### src/rtl/muldiv_seq.sv
// muldiv_seq: sequencer between the control unit and the external multiply
// and divide units. Latches operands, issues a one-cycle start pulse, waits
// CYCLES clocks, then captures the unit result into the architectural HI/LO
// registers and pulses done.
//
// Optional feature: define MULDIV_DIVZERO_EN to short-circuit a divide by
// zero (no divStart, straight to DONE, sticky divZero flag). Without it the
// divZero output is tied low and a zero divisor runs the normal DIV sequence.
module muldiv_seq #(
  parameter int CYCLES = 32
) (
  input  logic        clk,
  input  logic        reset,
  input  logic        multInit,
  input  logic        divInit,
  input  logic [31:0] value_A,
  input  logic [31:0] value_B,
  input  logic [31:0] mult_hi,
  input  logic [31:0] mult_low,
  input  logic [31:0] div_hi,
  input  logic [31:0] div_low,
  output logic [31:0] opA,
  output logic [31:0] opB,
  output logic        multStart,
  output logic        divStart,
  output logic        busy,
  output logic        done,
  output logic        divZero,
  output logic [31:0] hi,
  output logic [31:0] low
);

  // Counter is one bit wider than needed to reach CYCLES-1 so it never wraps
  // even though it keeps counting on the capture edge.
  localparam int CW = $clog2(CYCLES) + 1;
  localparam logic [CW-1:0] LAST = CW'(CYCLES - 1);

  typedef enum logic [1:0] {
    IDLE = 2'd0,
    MULT = 2'd1,
    DIV  = 2'd2,
    DONE = 2'd3
  } state_t;

  state_t          state_r;
  state_t          state_s;
  logic [CW-1:0]   count_r;
  logic [CW-1:0]   count_s;
  logic [31:0]     opa_s;
  logic [31:0]     opb_s;
  logic [31:0]     hi_s;
  logic [31:0]     low_s;
  logic            multstart_s;
  logic            divstart_s;
  logic            done_s;
  logic            busy_s;
`ifdef MULDIV_DIVZERO_EN
  logic            divzero_r;
  logic            divzero_s;
`endif

  // Next-state and next-output logic; every output is computed here and
  // registered below so nothing combinational reaches a port.
  always_comb begin
    state_s     = state_r;
    count_s     = count_r;
    opa_s       = opA;
    opb_s       = opB;
    hi_s        = hi;
    low_s       = low;
    multstart_s = 1'b0;
    divstart_s  = 1'b0;
    done_s      = 1'b0;
`ifdef MULDIV_DIVZERO_EN
    divzero_s   = divzero_r;
`endif
    case (state_r)
      IDLE: begin
        if (multInit) begin
          // Multiply wins over a simultaneous divide; the divide is dropped.
          state_s     = MULT;
          count_s     = {CW{1'b0}};
          opa_s       = value_A;
          opb_s       = value_B;
          multstart_s = 1'b1;
`ifdef MULDIV_DIVZERO_EN
          divzero_s   = 1'b0;
`endif
        end else if (divInit) begin
          count_s = {CW{1'b0}};
          opa_s   = value_A;
          opb_s   = value_B;
`ifdef MULDIV_DIVZERO_EN
          if (value_B == 32'd0) begin
            // Zero divisor: skip the divide unit, keep HI/LO, flag it.
            state_s   = DONE;
            done_s    = 1'b1;
            divzero_s = 1'b1;
          end else begin
            state_s    = DIV;
            divstart_s = 1'b1;
            divzero_s  = 1'b0;
          end
`else
          state_s    = DIV;
          divstart_s = 1'b1;
`endif
        end else begin
          state_s = IDLE;
        end
      end
      MULT: begin
        count_s = count_r + {{(CW-1){1'b0}}, 1'b1};
        if (count_r == LAST) begin
          hi_s    = mult_hi;
          low_s   = mult_low;
          state_s = DONE;
          done_s  = 1'b1;
        end else begin
          state_s = MULT;
        end
      end
      DIV: begin
        count_s = count_r + {{(CW-1){1'b0}}, 1'b1};
        if (count_r == LAST) begin
          hi_s    = div_hi;
          low_s   = div_low;
          state_s = DONE;
          done_s  = 1'b1;
        end else begin
          state_s = DIV;
        end
      end
      DONE: begin
        // Requests arriving during DONE are deliberately not sampled.
        state_s = IDLE;
      end
      default: begin
        state_s = IDLE;
      end
    endcase
    busy_s = (state_s != IDLE);
  end

  // State, counter and registered outputs; reset aborts any operation
  // without capturing a result.
  always_ff @(posedge clk or negedge reset) begin
    if (!reset) begin
      state_r   <= IDLE;
      count_r   <= {CW{1'b0}};
      opA       <= 32'd0;
      opB       <= 32'd0;
      hi        <= 32'd0;
      low       <= 32'd0;
      multStart <= 1'b0;
      divStart  <= 1'b0;
      busy      <= 1'b0;
      done      <= 1'b0;
    end else begin
      state_r   <= state_s;
      count_r   <= count_s;
      opA       <= opa_s;
      opB       <= opb_s;
      hi        <= hi_s;
      low       <= low_s;
      multStart <= multstart_s;
      divStart  <= divstart_s;
      busy      <= busy_s;
      done      <= done_s;
    end
  end

`ifdef MULDIV_DIVZERO_EN
  // Sticky divide-by-zero flag, cleared by the next accepted request.
  always_ff @(posedge clk or negedge reset) begin
    if (!reset) begin
      divzero_r <= 1'b0;
    end else begin
      divzero_r <= divzero_s;
    end
  end

  assign divZero = divzero_r;
`else
  assign divZero = 1'b0;
`endif

endmodule

### config.mk
export PLATFORM = ihp-sg13g2
export DESIGN_NAME = muldiv_seq
export DESIGN_NICKNAME = d
export VERILOG_FILES = /design/src/rtl/muldiv_seq.sv
export SDC_FILE = /design/constraint.sdc
export NUM_CORES = 1
export LEC_CHECK = 0
export ABC_CLOCK_PERIOD_IN_PS = 1600
export BUFFER_PORTS_ARGS = -buffer_cell sg13g2_buf_2
export CAP_MARGIN = 20
export CORE_AREA = 22 22 180 183
export DETAILED_ROUTE_END_ITERATION = 10
export DIE_AREA = 0 0 202 205
export GPL_ROUTABILITY_DRIVEN = 0
export PLACE_DENSITY_LB_ADDON = 0.3
export SETUP_SLACK_MARGIN = 0.2
export SLEW_MARGIN = 0
export SYNTH_ARGS = -nofsm -noshare
export SYNTH_HDL_FRONTEND = slang
export SYNTH_SLANG_ARGS = --single-unit
### constraint.sdc
create_clock -name clk -period 1.6 [get_ports clk]
set_clock_uncertainty 0.15 [all_clocks]
set_input_delay 0.08 -clock clk [delete_from_list [all_inputs] [get_ports clk]]
set_output_delay 0.08 -clock clk [all_outputs]
set_load 0.02 [all_outputs]
; ---- After elaboration in Yosys (flattened, before gate mapping)
; Cells that the tools add are included.
[word_totals]
register_bits = 140
in_bits = 196
out_inout_bits = 133
wordCells = 52
[classes]
add_sub_neg = 1
n_eq_ne = 7
n_mux = 25
n_reduce_logical = 9
[op_table]
columns = operator, count
row1 = 2-to-1 mux 32 bit, 8
row2 = case mux 32 bit (2 select lines), 2
row3 = 2-to-1 mux 6 bit, 2
row4 = case mux 6 bit (2 select lines), 1
row5 = 2-to-1 mux 1 bit, 8
row6 = case mux 2 bit (4 select lines), 1
row7 = nonzero test 2 bit, 4
row8 = "adder 6 x 1 -> 6 bit, second input constant", 1
row9 = "== test 6 x 5 -> 1 bit, second input constant", 1
row10 = 2-to-1 mux 2 bit, 3
row11 = "== test 2 bit, second input constant", 2
row12 = "!= test 2 bit, second input constant", 2
row13 = AND reduction 2 bit, 2
row14 = "!= test 3 bit, second input constant", 1
row15 = AND reduction 3 bit, 1
row16 = "== test 2 x 1 -> 1 bit, second input constant", 1
row17 = zero test 2 bit, 1
row18 = OR reduction 2 bit, 1

; ---- Depth between registers and ports, before layout
; Gate-level depths: netlist of the first run.
[logic_depth]
depth_word = 4
mapped_depth = 9

; ---- Worst setup path after synthesis of the first run
; Ideal clock, no wire load.
[synth_timing]
path_type = reg-to-reg
startpoint = register count_r[0]
endpoint = register hi[10]
setup_time_ps = 133
t_arrival_ps = 983
slack_ps = 334
path_stages_with_launch = 10
synth_period_minus_slack_ps = 1266
cell_sequence = dfrbpq_1 -> buf_8 -> and4_1 -> buf_2 -> nand3_1 -> buf_1 -> buf_4 -> buf_4 -> o21ai_1 -> a221oi_1
[synth_between]
elab_chain_len = 3
word_cells_on_any_way = 4
classes_between = eq/ne: 3 / reduce/logical: 1
[synth_lines]
columns = item, line
row1 = start: declaration, 47  ; logic [CW-1:0] count_r;
row2 = start signal: assignment, 150  ; count_r <= {CW{1'b0}};
row3 = start signal: assignment, 161  ; count_r <= count_s;
row4 = == test 6 x 5 -> 1 bit *, "114, 125"
row5 = != test 2 bit (no source line), -
row6 = AND reduction 3 bit (no source line) *, -
row7 = end signal: assignment, 164  ; hi <= hi_s;
row8 = end: declaration, 29  ; output logic [31:0] hi,
; Mark *: on every way between the ends. The rest lies on a longest branch, timed or not.
; A chain may end at the register's enable or synchronous reset.

; ---- Worst setup path after layout of the first run
[layout_timing]
startpoint = register count_r[4]
endpoint = register low[17]
[layout_between]
elab_chain_len = 3
word_cells_on_any_way = 4
classes_between = eq/ne: 3 / reduce/logical: 1
[layout_lines]
columns = item, line
row1 = == test 6 x 5 -> 1 bit *, "114, 125"
row2 = != test 2 bit (no source line), -
row3 = AND reduction 3 bit (no source line) *, -
row4 = end signal: assignment, 165  ; low <= low_s;
row5 = end: declaration, 30  ; output logic [31:0] low
; Marked as above.

==> summary.txt, run 1 <==
Status
  • Status: finished, violations left
  • Failing checks: max-fanout violations

Logic synthesis
  • Largest cells by area after synthesis: sg13g2_dfrbpq_1 (57%), sg13g2_mux2_1 (9.7%), sg13g2_a221oi_1 (6.0%)
  • Register area share after synthesis: 0.574
  • Compound-gate portion of the synthesized area: 0.119
  • Mean instance size in the synthesized netlist: 19.0 µm²
  • Multiplexer fraction of the synthesized cell area: 0.0972
  • Synth Register Bits: 140
  • Combinational family with the most area after synthesis: simple AND/OR/NAND/NOR gates
  • Simple-gate share of the synthesized area: 0.138
  • Synth Flop Type: sg13g2_dfrbpq_1
  • Number of library cell types mapped by synthesis: 29
  • Number of cells produced by synthesis: 629
  • Share of the synthesized netlist area taken by xor and xnor gates: 0.00243
  • Mapped cell area: 0.0119 mm²
  • Leading cell type by number of instances after synthesis: sg13g2_dfrbpq_1
  • Most area-hungry cell type in the Yosys netlist: sg13g2_dfrbpq_1
  • Number of warning messages in the yosys log: 1
  • Fraction of synthesized cell area taken by the top area cell type: 0.574
  • Net Count, Synth: 825
  • Post-synth top cells: sg13g2_dfrbpq_1 (140), sg13g2_o21ai_1 (72), sg13g2_mux2_1 (64)

CTS
  • Number of levels the H-tree was split into: 5
  • Clk slew on worst S/H paths: 0.03 ns
  • Clock insertion delay at the later pin of the skew report: 0.36 ns
  • Number of clock buffers inserted by TritonCTS: 49
  • Clock root buffer master: sg13g2_buf_8
  • TritonCTS Sinks: 140
  • Max clock buf depth: 3
  • TritonCTS clock tree: built

Setup path
  • Worst-path fanout max: 8
  • Critical path's slowest cell: sg13g2_dfrbpq_1
  • Capture point of the worst reg-to-reg path: low[17]
  • Worst Reg2Reg Path Length in Cells: 7
  • CP Class: register to register
  • Data arrival at the endpoint of the critical path: 1.47 ns
  • Critical path startpoint category: register
  • Crit-path most repeated cell: sg13g2_buf_4
  • Worst-case register-to-register setup slack: 0.20 ns
  • Required time at the endpoint of the critical path: 1.67 ns
  • Peak per-stage delay on the critical path: 0.22 ns
  • Category of the worst setup path capture point: register
  • R2r startpoint: count_r[4]
  • Cells traversed along the worst timing path: nor2b_2, nand3_1, buf_4, buf_4, buf_1, o21ai_1, a221oi_1

Floorplanning
  • Die span in y: 205 µm
  • Floorplan Core Area: 0.0251 mm²
  • Die area: 0.0414 mm²
  • Io pins: 329
  • Die outline width: 202 µm
  • Number of tap cells inserted: 0
  • Number of standard-cell rows in the floorplan: 42
  • Effective utilization at floorplan: 0.476

Timing
  • Unrepaired setup endpoints after global routing: yes
  • Pins over their fanout limit: 1
  • Achievable Freq: 715 MHz
  • Min Tclk post-route: 1.40 ns
  • Tightest Pin Transition: 0.307 ns
  • Post-route worst hold slack: 0.117 ns
  • Post-Route Setup TNS: 0 ns
  • Portion of the clock cycle consumed by the worst path in the final layout: 0.874
  • Final setup vio count: 0
  • Pins Over Slew Limit: 0
  • Relative slew slack: 0.877
  • Final worst setup slack: 0.202 ns
  • Number of endpoints with negative hold slack in the final report: 0

Drt
  • Routed via count: 7707
  • Number of detailed-route iterations in the first pass: 4
  • Violation count after the first detailed-routing iteration: 610
  • Total Wirelength: 42500 µm
  • Number of nets still failing antenna checks after routing: 0
  • Vias/cell: 6.08
  • Detailed-route wire length per cell: 33.6 µm
  • Residual DRC: 0

Global route
  • Number of global-route vias before repair: 7623
  • Wire length of the first global-routing pass: 61200 µm
  • All-Layer GR Usage: 0.133
  • Number of antenna violations at the first check in global routing: 0
  • Largest net degree at the start of global routing: 17
  • Gr ovfl total: 0

Power
  • Worst-case vdd ir drop: 0.00831 V
  • Static Leakage: 549 nW
  • PwrDens: 772 mW/mm²

Finish
  • Area growth syn-to-layout: 69.2%
  • Number of nets in the finished design: 1453
  • Number of antenna repair diodes: 0
  • Fraction of layout instances using a drive strength above 1: 0.339
  • Final-layout fill cell count: 811

Min path
  • End point of the worst hold path: hi[11]
  • Hold path cells: 4
  • Tightest Hold Check Type: input port to register
  • Min-Delay Startpoint: div_hi[11]

Flow run
  • Number of violations of the max-capacitance limit: 0

Placed design
  • Worst slack, placed: 0.151 ns
  • Hpwl dp: 26400 µm
  • Buffers added on ports: 327
routing by layer:
metal | GRT usage | vias up | routed length [µm]
Metal4 | 0.0160 | 3 | 3260
Metal1 | - | 3586 | -
Metal5 | 0 | - | 16
Metal3 | 0.183 | 414 | 16800
Metal2 | 0.357 | 3704 | 22500
logic make-up after synthesis:
family / count (synthesis)
xor gates and xnor gates: 2
other: 1
AOI/OAI and AO/OA: 126
buffers and inverters: 106
and+or+nand+nor: 190
DFF: 140
muxes: 64
state kept, by name (all words and copies together) (netlist names), 2 cells and up:
signal / cells
opA: 32
opB: 32
count_r: 6
hi: 32
state_r: 2
low: 32
area by class of cell:
type	instances	area, µm²	area share
multi-input combinational	382	4270	0.212
timing repair buffer	630	7200	0.356
clock inverter	12	65.3	0.00323
tie	1	7.26	0.000359
sequential	140	6870	0.340
inverter	53	288	0.0143
clock buffer	49	1500	0.0745
metrics by stage:
| step | std cells | total power, mW | instance area (µm²) | util |
|---|---|---|---|---|
| after floorplan | 629 | 9.09 | 11900 | - |
| after global placement | 1000 | 10.7 | 15300 | 0.609 |
| after detailed placement | 1000 | 10.8 | 15300 | 0.609 |
| after CTS | 1260 | 15.4 | 20100 | 0.802 |
| after global routing | 1267 | 16.2 | 20200 | 0.806 |
| final | 1267 | 15.6 | 20200 | 0.806 |
where the power goes:
group | internal (mW) | switching (mW) | total, mW
sequential | 6.64 | 0.649 | 7.29
combinational | 1.93 | 2.13 | 4.06
clock | 2.98 | 1.26 | 4.24
total | 11.5 | 4.04 | 15.6
cell usage in the layout (no fill, tap or decap), types with 2 or more instances in the layout:
master                instances
sg13g2_a21o_1                 2
sg13g2_dlygate4sd3_1        196
sg13g2_nor2b_1                2
sg13g2_a21oi_1                3
sg13g2_nand4_1               17
sg13g2_dfrbpq_2               5
sg13g2_buf_2                351
sg13g2_inv_1                 65
sg13g2_buf_1                 66
sg13g2_o21ai_1               72
sg13g2_or2_1                 49
sg13g2_buf_16                17
sg13g2_dfrbpq_1             135
sg13g2_nor2_1                54
sg13g2_nand2b_1               3
sg13g2_a221oi_1              49
sg13g2_buf_8                 39
sg13g2_and2_1                 2
sg13g2_nand3_1               33
sg13g2_nor2b_2                3
sg13g2_mux2_1                64
sg13g2_buf_4                 10
sg13g2_nand2_1               16
sg13g2_nor3_1                 3
worst max path at each step:
stage               depth (start not counted)       to       start  slack (ns)
finish                                      7  low[17]  count_r[4]        0.20
global route                                7  low[17]  count_r[4]        0.15
CTS                                         5  low[20]  count_r[3]        0.20
detailed placement                          6  low[28]  count_r[1]        0.15
global placement                            6  opA[14]  state_r[0]        0.16
floorplan                                   9   hi[10]  count_r[0]        0.33
critical path, delay by kind of cell, from the launching register on:
family | cells | cell delay (ns)
AO/OA/AOI/OAI | 2 | 0.28
buffers and inverters | 3 | 0.32
flip-flops | 1 | 0.22
AND/OR/NAND/NOR | 2 | 0.29
what timing repair did:
item / in CTS / in global routing
setup endpoints to repair: 53 / 78
hold endpoints to repair: 147 / 0
setup buffers: 3 / 7
hold buffers: 196 / 0
pin swaps: 2 / 6
cloned: 0 / 0
resized for setup: 5 / 19
(Power assumes the default switching activity.)
==> inputs of run 2 (changes only) <==
--- a/config.mk
+++ b/config.mk
@@ -5,10 +5,12 @@
 export SDC_FILE = /design/constraint.sdc
 export NUM_CORES = 1
 export LEC_CHECK = 0
+export ABC_AREA = 1
 export ABC_CLOCK_PERIOD_IN_PS = 1600
 export BUFFER_PORTS_ARGS = -buffer_cell sg13g2_buf_2
 export CAP_MARGIN = 20
 export CORE_AREA = 22 22 180 183
+export CTS_CLUSTER_DIAMETER = 80
 export DETAILED_ROUTE_END_ITERATION = 10
 export DIE_AREA = 0 0 202 205
 export GPL_ROUTABILITY_DRIVEN = 0
==> run 2 against run 1 <==
The flow still finishes with violations (max-fanout violations). Setup slack better by 0.025 ns. Power down 4.9%. Synthesized area rose by 1.1%. Clock power increased by 2%. Die area unchanged. Non-clock buffer count is 22 higher. Critical path type unchanged.
==> summary.txt, run 2 <==
Status
  • Status: finished, violations left (unchanged)
  • Failing checks: max-fanout violations (unchanged)

Global route
  • Number of global-route vias before repair: 8182 (was 7623)
  • Largest net degree at the start of global routing: 17 (unchanged)
  • Wire length of the first global-routing pass: 66400 µm (was 61200 µm)
  • All-Layer GR Usage: 0.145 (was 0.133)
  • Number of antenna violations at the first check in global routing: 0 (unchanged)
  • Gr ovfl total: 0 (unchanged)

Setup path
  • Peak per-stage delay on the critical path: 0.21 ns (was 0.22 ns)
  • Data arrival at the endpoint of the critical path: 1.46 ns (was 1.47 ns)
  • Worst-path fanout max: 8 (unchanged)
  • CP Class: register to register (unchanged)
  • Critical path startpoint category: register (unchanged)
  • Worst Reg2Reg Path Length in Cells: 7 (unchanged)
  • Category of the worst setup path capture point: register (unchanged)
  • R2r startpoint: state_r[0] (was count_r[4])
  • Cells traversed along the worst timing path: inv_2, buf_1, buf_1, nand3_1, nand2_1, nand4_1, nand2_2 (was nor2b_2, nand3_1, buf_4, buf_4, buf_1, o21ai_1, a221oi_1)
  • Critical path's slowest cell: sg13g2_dfrbpq_1 (unchanged)
  • Combined buffer and inverter count along the critical path: 3 (unchanged)
  • Required time at the endpoint of the critical path: 1.69 ns (was 1.67 ns)
  • Worst-case register-to-register setup slack: 0.23 ns (was 0.20 ns)
  • Delay-heaviest family, CP: simple AND/OR/NAND/NOR gates (was buffers and inverters)
  • Crit-path most repeated cell: sg13g2_buf_1 (was sg13g2_buf_4)
  • Capture point of the worst reg-to-reg path: hi[22] (was low[17])

Floorplanning
  • Io pins: 329 (unchanged)
  • Die outline width: 202 µm (unchanged)
  • Number of standard-cell rows in the floorplan: 42 (unchanged)
  • Die span in y: 205 µm (unchanged)
  • Number of tap cells inserted: 0 (unchanged)
  • Die area: 0.0414 mm² (unchanged)
  • Floorplan Core Area: 0.0251 mm² (unchanged)
  • Effective utilization at floorplan: 0.482 (was 0.476)

Finish
  • Commonest cells after routing, fill and taps aside: sg13g2_buf_2 (362), sg13g2_nand2_1 (267), sg13g2_dlygate4sd3_1 (195) (was sg13g2_buf_2 (351), sg13g2_dlygate4sd3_1 (196), sg13g2_dfrbpq_1 (135))
  • Fraction of layout instances using a drive strength above 1: 0.323 (was 0.339)
  • Most common library cell in the layout ignoring fill and taps: sg13g2_buf_2 (unchanged)
  • Final Non-Filler Cells: 1350 (was 1267)
  • Design Area, Final: 0.0204 mm² (was 0.0202 mm²)
  • Number of antenna repair diodes: 0 (unchanged)
  • Number of nets in the finished design: 1536 (was 1453)
  • Area growth syn-to-layout: 69.1% (was 69.2%)
  • Utilization of the core after routing: 0.814 (was 0.806)

Drt
  • Vias/cell: 6.11 (was 6.08)
  • Violation count after the first detailed-routing iteration: 637 (was 610)
  • Total Wirelength: 46600 µm (was 42500 µm)
  • Number of nets still failing antenna checks after routing: 0 (unchanged)
  • Detailed-route wire length per cell: 34.5 µm (was 33.6 µm)
  • Residual DRC: 0 (unchanged)
  • Number of detailed-route iterations in the first pass: 5 (was 4)
  • Routed via count: 8244 (was 7707)

Logic synthesis
  • Simple-gate share of the synthesized area: 0.282 (was 0.138)
  • Number of warning messages in the yosys log: 1 (unchanged)
  • Most area-hungry cell type in the Yosys netlist: sg13g2_dfrbpq_1 (unchanged)
  • Share of the synthesized netlist area taken by xor and xnor gates: 0 (was 0.00243)
  • Number of cells produced by synthesis: 698 (was 629)
  • Post-synth top cells: sg13g2_nand2_1 (270), sg13g2_dfrbpq_1 (140), sg13g2_nand3_1 (72) (was sg13g2_dfrbpq_1 (140), sg13g2_o21ai_1 (72), sg13g2_mux2_1 (64))
  • Leading cell type by number of instances after synthesis: sg13g2_nand2_1 (was sg13g2_dfrbpq_1)
  • Mean instance size in the synthesized netlist: 17.3 µm² (was 19.0 µm²)
  • Register area share after synthesis: 0.568 (was 0.574)
  • Compound-gate portion of the synthesized area: 0.00466 (was 0.119)
  • Fraction of synthesized cell area taken by the top area cell type: 0.568 (was 0.574)
  • Mapped cell area: 0.0121 mm² (was 0.0119 mm²)
  • Net Count, Synth: 894 (was 825)
  • Combinational family with the most area after synthesis: simple AND/OR/NAND/NOR gates (unchanged)
  • Largest cells by area after synthesis: sg13g2_dfrbpq_1 (57%), sg13g2_nand2_1 (16%), sg13g2_mux2_1 (9.6%) (was sg13g2_dfrbpq_1 (57%), sg13g2_mux2_1 (9.7%), sg13g2_a221oi_1 (6.0%))
  • Synth Register Bits: 140 (unchanged)
  • Multiplexer fraction of the synthesized cell area: 0.0962 (was 0.0972)
  • Synth Flop Type: sg13g2_dfrbpq_1 (unchanged)
  • Number of library cell types mapped by synthesis: 20 (was 29)

Timing
  • Post-route worst hold slack: 0.0157 ns (was 0.117 ns)
  • Relative slew slack: 0.885 (was 0.877)
  • Number of endpoints with negative hold slack in the final report: 0 (unchanged)
  • Tightest Pin Transition: 0.290 ns (was 0.307 ns)
  • Portion of the clock cycle consumed by the worst path in the final layout: 0.858 (was 0.874)
  • Post-Route Setup TNS: 0 ns (unchanged)
  • Min Tclk post-route: 1.37 ns (was 1.40 ns)
  • Pins over their fanout limit: 1 (unchanged)
  • Pins Over Slew Limit: 0 (unchanged)
  • Final setup vio count: 0 (unchanged)
  • Achievable Freq: 728 MHz (was 715 MHz)
  • Unrepaired setup endpoints after global routing: yes (unchanged)

Placed design
  • Buffers added on ports: 327 (unchanged)
  • # placed instances: 1089 (was 1000)
  • Total cell area at the placement stage: 0.0155 mm² (was 0.0153 mm²)
  • Hpwl dp: 27100 µm (was 26400 µm)

CTS
  • Clock root buffer master: sg13g2_buf_8 (unchanged)
  • Clk slew on worst S/H paths: 0.03 ns (about the same)
  • TritonCTS clock tree: built (unchanged)
  • TritonCTS Sinks: 140 (unchanged)
  • Number of clock buffers inserted by TritonCTS: 49 (unchanged)
  • Max clock buf depth: 3 (unchanged)
  • Number of levels the H-tree was split into: 5 (unchanged)
  • Clock insertion delay at the later pin of the skew report: 0.36 ns (about the same)

Min path
  • Hold path cells: 5 (was 4)
  • Tightest Hold Check Type: input port to register (unchanged)
  • Min-Delay Startpoint: divInit (was div_hi[11])
  • End point of the worst hold path: busy (was hi[11])

Power
  • PwrDens: 727 mW/mm² (was 772 mW/mm²)
  • Worst-case vdd ir drop: 0.0278 V (was 0.00831 V)
  • Static Leakage: 532 nW (was 549 nW)

Flow run
  • Number of violations of the max-capacitance limit: 0 (unchanged)
## run 2: changes by cell type after synthesis, moves of 43 or more
cell,change
sg13g2_nor2_1,-51
sg13g2_nand4_1,+47
sg13g2_o21ai_1,-68
sg13g2_a221oi_1,-49
sg13g2_inv_1,-43
sg13g2_nand2_1,+253
sg13g2_or2_1,-49
## run 2: metrics by stage
step,setup WS (ns),power (mW)
floorplan,0.432,8.23
global placement,0.161,9.65
detailed placement,0.115,9.72
CTS,0.181,14.3
global route,0.164,15.3
finish,0.227,14.8
## run 2: worst min-delay path, cell delays in order
cell,delay (ns)
sg13g2_buf_2,0.05
sg13g2_inv_1,0.04
sg13g2_nand2_1,0.07
sg13g2_nand2_1,0.05
sg13g2_nand3_1,0.13
## run 2: cell type report
class	instances	area, µm²
timing repair buffer	652	7270
multi-input combinational	486	4640
tie	1	7.26
clock buffer	49	1500
inverter	10	56.2
sequential	140	6860
clock inverter	12	65.3
fill	830	4660
## run 2: what timing repair did
action | in CTS | in global routing
endpoints found under the setup margin | 45 | 82
endpoints found under the hold margin | 139 | 0
pin swaps | 1 | 6
hold buffers | 195 | 0
setup buffers | 1 | 4
gates resized for setup | 3 | 53
gates cloned | 0 | 0
## run 2: cell families (layout without fill, tap and decap cells)
| group | count (synthesis) | after routing |
|---|---|---|
| simple gates | 416 | 416 |
| flops | 140 | 140 |
| buf+inv | 71 | 723 |
| mux | 64 | 64 |
| compound gates | 6 | 6 |
| other cells | 1 | 1 |
## run 2: power by group
part / switching (mW) / internal, mW
clock network: 1.33 / 2.98
logic: 2.36 / 1.94
registers: 0.415 / 5.80
total: 4.11 / 10.7
## run 2: worst max-delay path by stage
stage	startpoint	to	slack [ns]	depth (start not counted)
final	state_r[0]	hi[22]	0.23	7
after global routing	state_r[0]	low[27]	0.16	9
after CTS	state_r[0]	low[27]	0.18	9
after detailed placement	state_r[0]	low[27]	0.12	9
after global placement	count_r[0]	low[26]	0.16	7
after floorplan	state_r[1]	hi[0]	0.43	10
## run 2: routing by layer
layer   GRT usage  vias up  wire length (µm)
Metal5   0.000499        -               140
Metal4     0.0226       18              3660
Metal3      0.223      481             20600
Metal2      0.354     3989             22200
Metal1          -     3756                 -
==> inputs of run 3 (changes only) <==
--- a/config.mk
+++ b/config.mk
@@ -7,12 +7,12 @@
 export LEC_CHECK = 0
 export ABC_AREA = 1
 export ABC_CLOCK_PERIOD_IN_PS = 1600
-export BUFFER_PORTS_ARGS = -buffer_cell sg13g2_buf_2
 export CAP_MARGIN = 20
-export CORE_AREA = 22 22 180 183
+export CORE_AREA = 20 20 166 169
 export CTS_CLUSTER_DIAMETER = 80
 export DETAILED_ROUTE_END_ITERATION = 10
-export DIE_AREA = 0 0 202 205
+export DIE_AREA = 0 0 186 189
+export DONT_BUFFER_PORTS = 1
 export GPL_ROUTABILITY_DRIVEN = 0
 export PLACE_DENSITY_LB_ADDON = 0.3
 export SETUP_SLACK_MARGIN = 0.2
==> run 3 against run 2 <==
The run ends with negative hold slack, max-fanout violations unresolved. Clock-buffer cell count unchanged. Final area shrank 15%. Setup slack got worse by 0.058 ns. Wire length is 12% lower. Largest power group unchanged.
==> summary.txt, run 3 (synthesized netlist as in run 2, its figures left out) <==
Finish
  • Utilization of the core after routing: 0.828 (was 0.814)
  • Fraction of layout instances using a drive strength above 1: 0.104 (was 0.323)
  • Most common library cell in the layout ignoring fill and taps: sg13g2_nand2_1 (was sg13g2_buf_2)
  • Area growth syn-to-layout: 43.3% (was 69.1%)
  • Commonest cells after routing, fill and taps aside: sg13g2_nand2_1 (268), sg13g2_dlygate4sd3_1 (195), sg13g2_dfrbpq_1 (138) (was sg13g2_buf_2 (362), sg13g2_nand2_1 (267), sg13g2_dlygate4sd3_1 (195))
  • Final Non-Filler Cells: 998 (was 1350)
  • Final-layout fill cell count: 642 (was 830)
  • Number of nets in the finished design: 1184 (was 1536)
  • Number of antenna repair diodes: 0 (unchanged)

CTS
  • Clock root buffer master: sg13g2_buf_8 (unchanged)
  • Number of clock buffers inserted by TritonCTS: 49 (unchanged)
  • TritonCTS clock tree: built (unchanged)
  • Max clock buf depth: 3 (unchanged)
  • Clk slew on worst S/H paths: 0.03 ns (about the same)
  • Clock insertion delay at the later pin of the skew report: 0.36 ns (about the same)
  • Number of levels the H-tree was split into: 5 (unchanged)
  • TritonCTS Sinks: 140 (unchanged)

Power
  • PwrDens: 816 mW/mm² (was 727 mW/mm²)
  • Share of total power in the clock network: 0.306 (was 0.291)
  • Share of total power in sequential cells: 0.487 (was 0.419)
  • Static Leakage: 424 nW (was 532 nW)
  • Sum of internal, switching and leakage power: 14.1 mW (was 14.8 mW)
  • Worst-case vdd ir drop: 0.0124 V (was 0.0278 V)
  • Reported net switching power: 3.87 mW (was 4.11 mW)
  • Cell-internal power: 10.3 mW (was 10.7 mW)
  • Switching Fraction: 0.274 (was 0.277)
  • Combinational group share of total power: 0.207 (was 0.290)

Placed design
  • # placed instances: 738 (was 1089)
  • Hpwl dp: 23400 µm (was 27100 µm)
  • Worst slack, placed: 0.0649 ns (was 0.115 ns)
  • Buffers added on ports: 0 (was 327)

Floorplanning
  • Die area: 0.0352 mm² (was 0.0414 mm²)
  • Io pins: 329 (unchanged)
  • Die outline width: 186 µm (was 202 µm)
  • Number of tap cells inserted: 0 (unchanged)
  • Number of standard-cell rows in the floorplan: 38 (was 42)
  • Floorplan Core Area: 0.0209 mm² (was 0.0251 mm²)
  • Effective utilization at floorplan: 0.578 (was 0.482)
  • Die span in y: 189 µm (was 205 µm)

Timing
  • Min Tclk post-route: 1.43 ns (was 1.37 ns)
  • Pins over their fanout limit: 1 (unchanged)
  • Relative slew slack: 0.902 (was 0.885)
  • Post-Route Setup TNS: 0 ns (unchanged)
  • Portion of the clock cycle consumed by the worst path in the final layout: 0.895 (was 0.858)
  • Achievable Freq: 699 MHz (was 728 MHz)
  • Final setup vio count: 0 (unchanged)
  • Tightest Pin Transition: 0.247 ns (was 0.290 ns)
  • Unrepaired setup endpoints after global routing: yes (unchanged)
  • Pins Over Slew Limit: 0 (unchanged)
  • Post-route worst hold slack: -0.320 ns (was 0.0157 ns)
  • Final worst setup slack: 0.169 ns (was 0.227 ns)
  • Number of endpoints with negative hold slack in the final report: 140 (was 0)

Setup path
  • Critical path startpoint category: register (unchanged)
  • Category of the worst setup path capture point: register (unchanged)
  • Data arrival at the endpoint of the critical path: 1.52 ns (was 1.46 ns)
  • Worst-path fanout max: 7 (was 8)
  • Worst-case register-to-register setup slack: 0.17 ns (was 0.23 ns)
  • Required time at the endpoint of the critical path: 1.69 ns (about the same)
  • CP Class: register to register (unchanged)

Drt
  • Total Wirelength: 40800 µm (was 46600 µm)
  • Number of nets still failing antenna checks after routing: 0 (unchanged)
  • Violation count after the first detailed-routing iteration: 803 (was 637)
  • Detailed-route wire length per cell: 40.9 µm (was 34.5 µm)
  • Routed via count: 6934 (was 8244)
  • Residual DRC: 0 (unchanged)
  • Vias/cell: 6.95 (was 6.11)
  • Number of detailed-route iterations in the first pass: 5 (unchanged)

Global route
  • Number of global-route vias before repair: 6496 (was 8182)
  • Wire length of the first global-routing pass: 55000 µm (was 66400 µm)
  • All-Layer GR Usage: 0.143 (was 0.145)
  • Number of antenna violations at the first check in global routing: 0 (unchanged)
  • Largest net degree at the start of global routing: 141 (was 17)
  • Gr ovfl total: 0 (unchanged)

Flow run
  • Number of violations of the max-capacitance limit: 0 (unchanged)

Min path
  • Tightest Hold Check Type: input port to asynchronous set/reset pin (was input port to register)

Status
  • Status: finished, violations left (unchanged)
  • Failing checks: negative hold slack, max-fanout violations (was max-fanout violations)
## run 3: per-layer routing
layer,vias to the layer above,part of all wire,track usage,routed length [µm]
Metal5,-,0.0012,0,49
Metal1,3055,-,-,-
Metal2,3349,0.48,0.357,19700
Metal3,519,0.42,0.212,17100
Metal4,11,0.096,0.0211,3910
## run 3: worst paths after layout
check | cells after the start | to | startpoint
max reg2reg | 8 | low[7] | state_r[0]
max in group asynchronous | 0 | count_r[5] | reset
min in group clk | 2 | opA[23] | value_A[23]
max | 8 | low[7] | state_r[0]
min | 0 | hi[19] | reset
min reg2reg | 2 | count_r[5] | count_r[5]
## run 3: layout make-up
class / instances / area, µm² / share of cell area
Multi-Input combinational cell: 486 / 4630 / 0.268
Timing Repair Buffer: 300 / 4180 / 0.242
Clock inverter: 12 / 65.3 / 0.00377
Inverter: 10 / 54.4 / 0.00315
Tie cell: 1 / 7.26 / 0.000419
Sequential cell: 140 / 6860 / 0.397
Clock buffer: 49 / 1500 / 0.0869
## run 3: metrics by stage
step                      hold WS [ns]  cell area, µm²
final                           -0.320           17300
after global placement          0.0101           12400
after detailed placement       0.00730           12400
after CTS                       -0.279           16600
after floorplan               -0.00268           12100
after global routing            -0.312           17300
## run 3: worst max-delay path, cell delays in order, from the launching register on
cell,delay (ns)
sg13g2_dfrbpq_1,0.19
sg13g2_inv_1,0.06
sg13g2_buf_4,0.13
sg13g2_buf_4,0.13
sg13g2_buf_4,0.14
sg13g2_nand3_1,0.15
sg13g2_nand2_1,0.11
sg13g2_nand4_1,0.17
sg13g2_nand2_1,0.09
## run 3: timing repair
action | CTS | global route
hold buffers | 161 | 34
endpoints found under the setup margin | 46 | 104
setup buffers | 0 | 4
pin swaps | 0 | 4
hold endpoints to repair | 278 | 174
resized for setup | 7 | 40
## run 3: power groups by stage
stage / registers, mW / clock network [mW] / logic, mW
2_1_floorplan: 6.57 / 0 / 1.66
3_3_place_gp: 6.80 / 0 / 2.14
3_5_place_dp: 6.84 / 0 / 2.23
4_1_cts: 6.82 / 4.26 / 2.55
5_1_grt: 6.94 / 4.49 / 3.13
6_report: 6.88 / 4.32 / 2.93
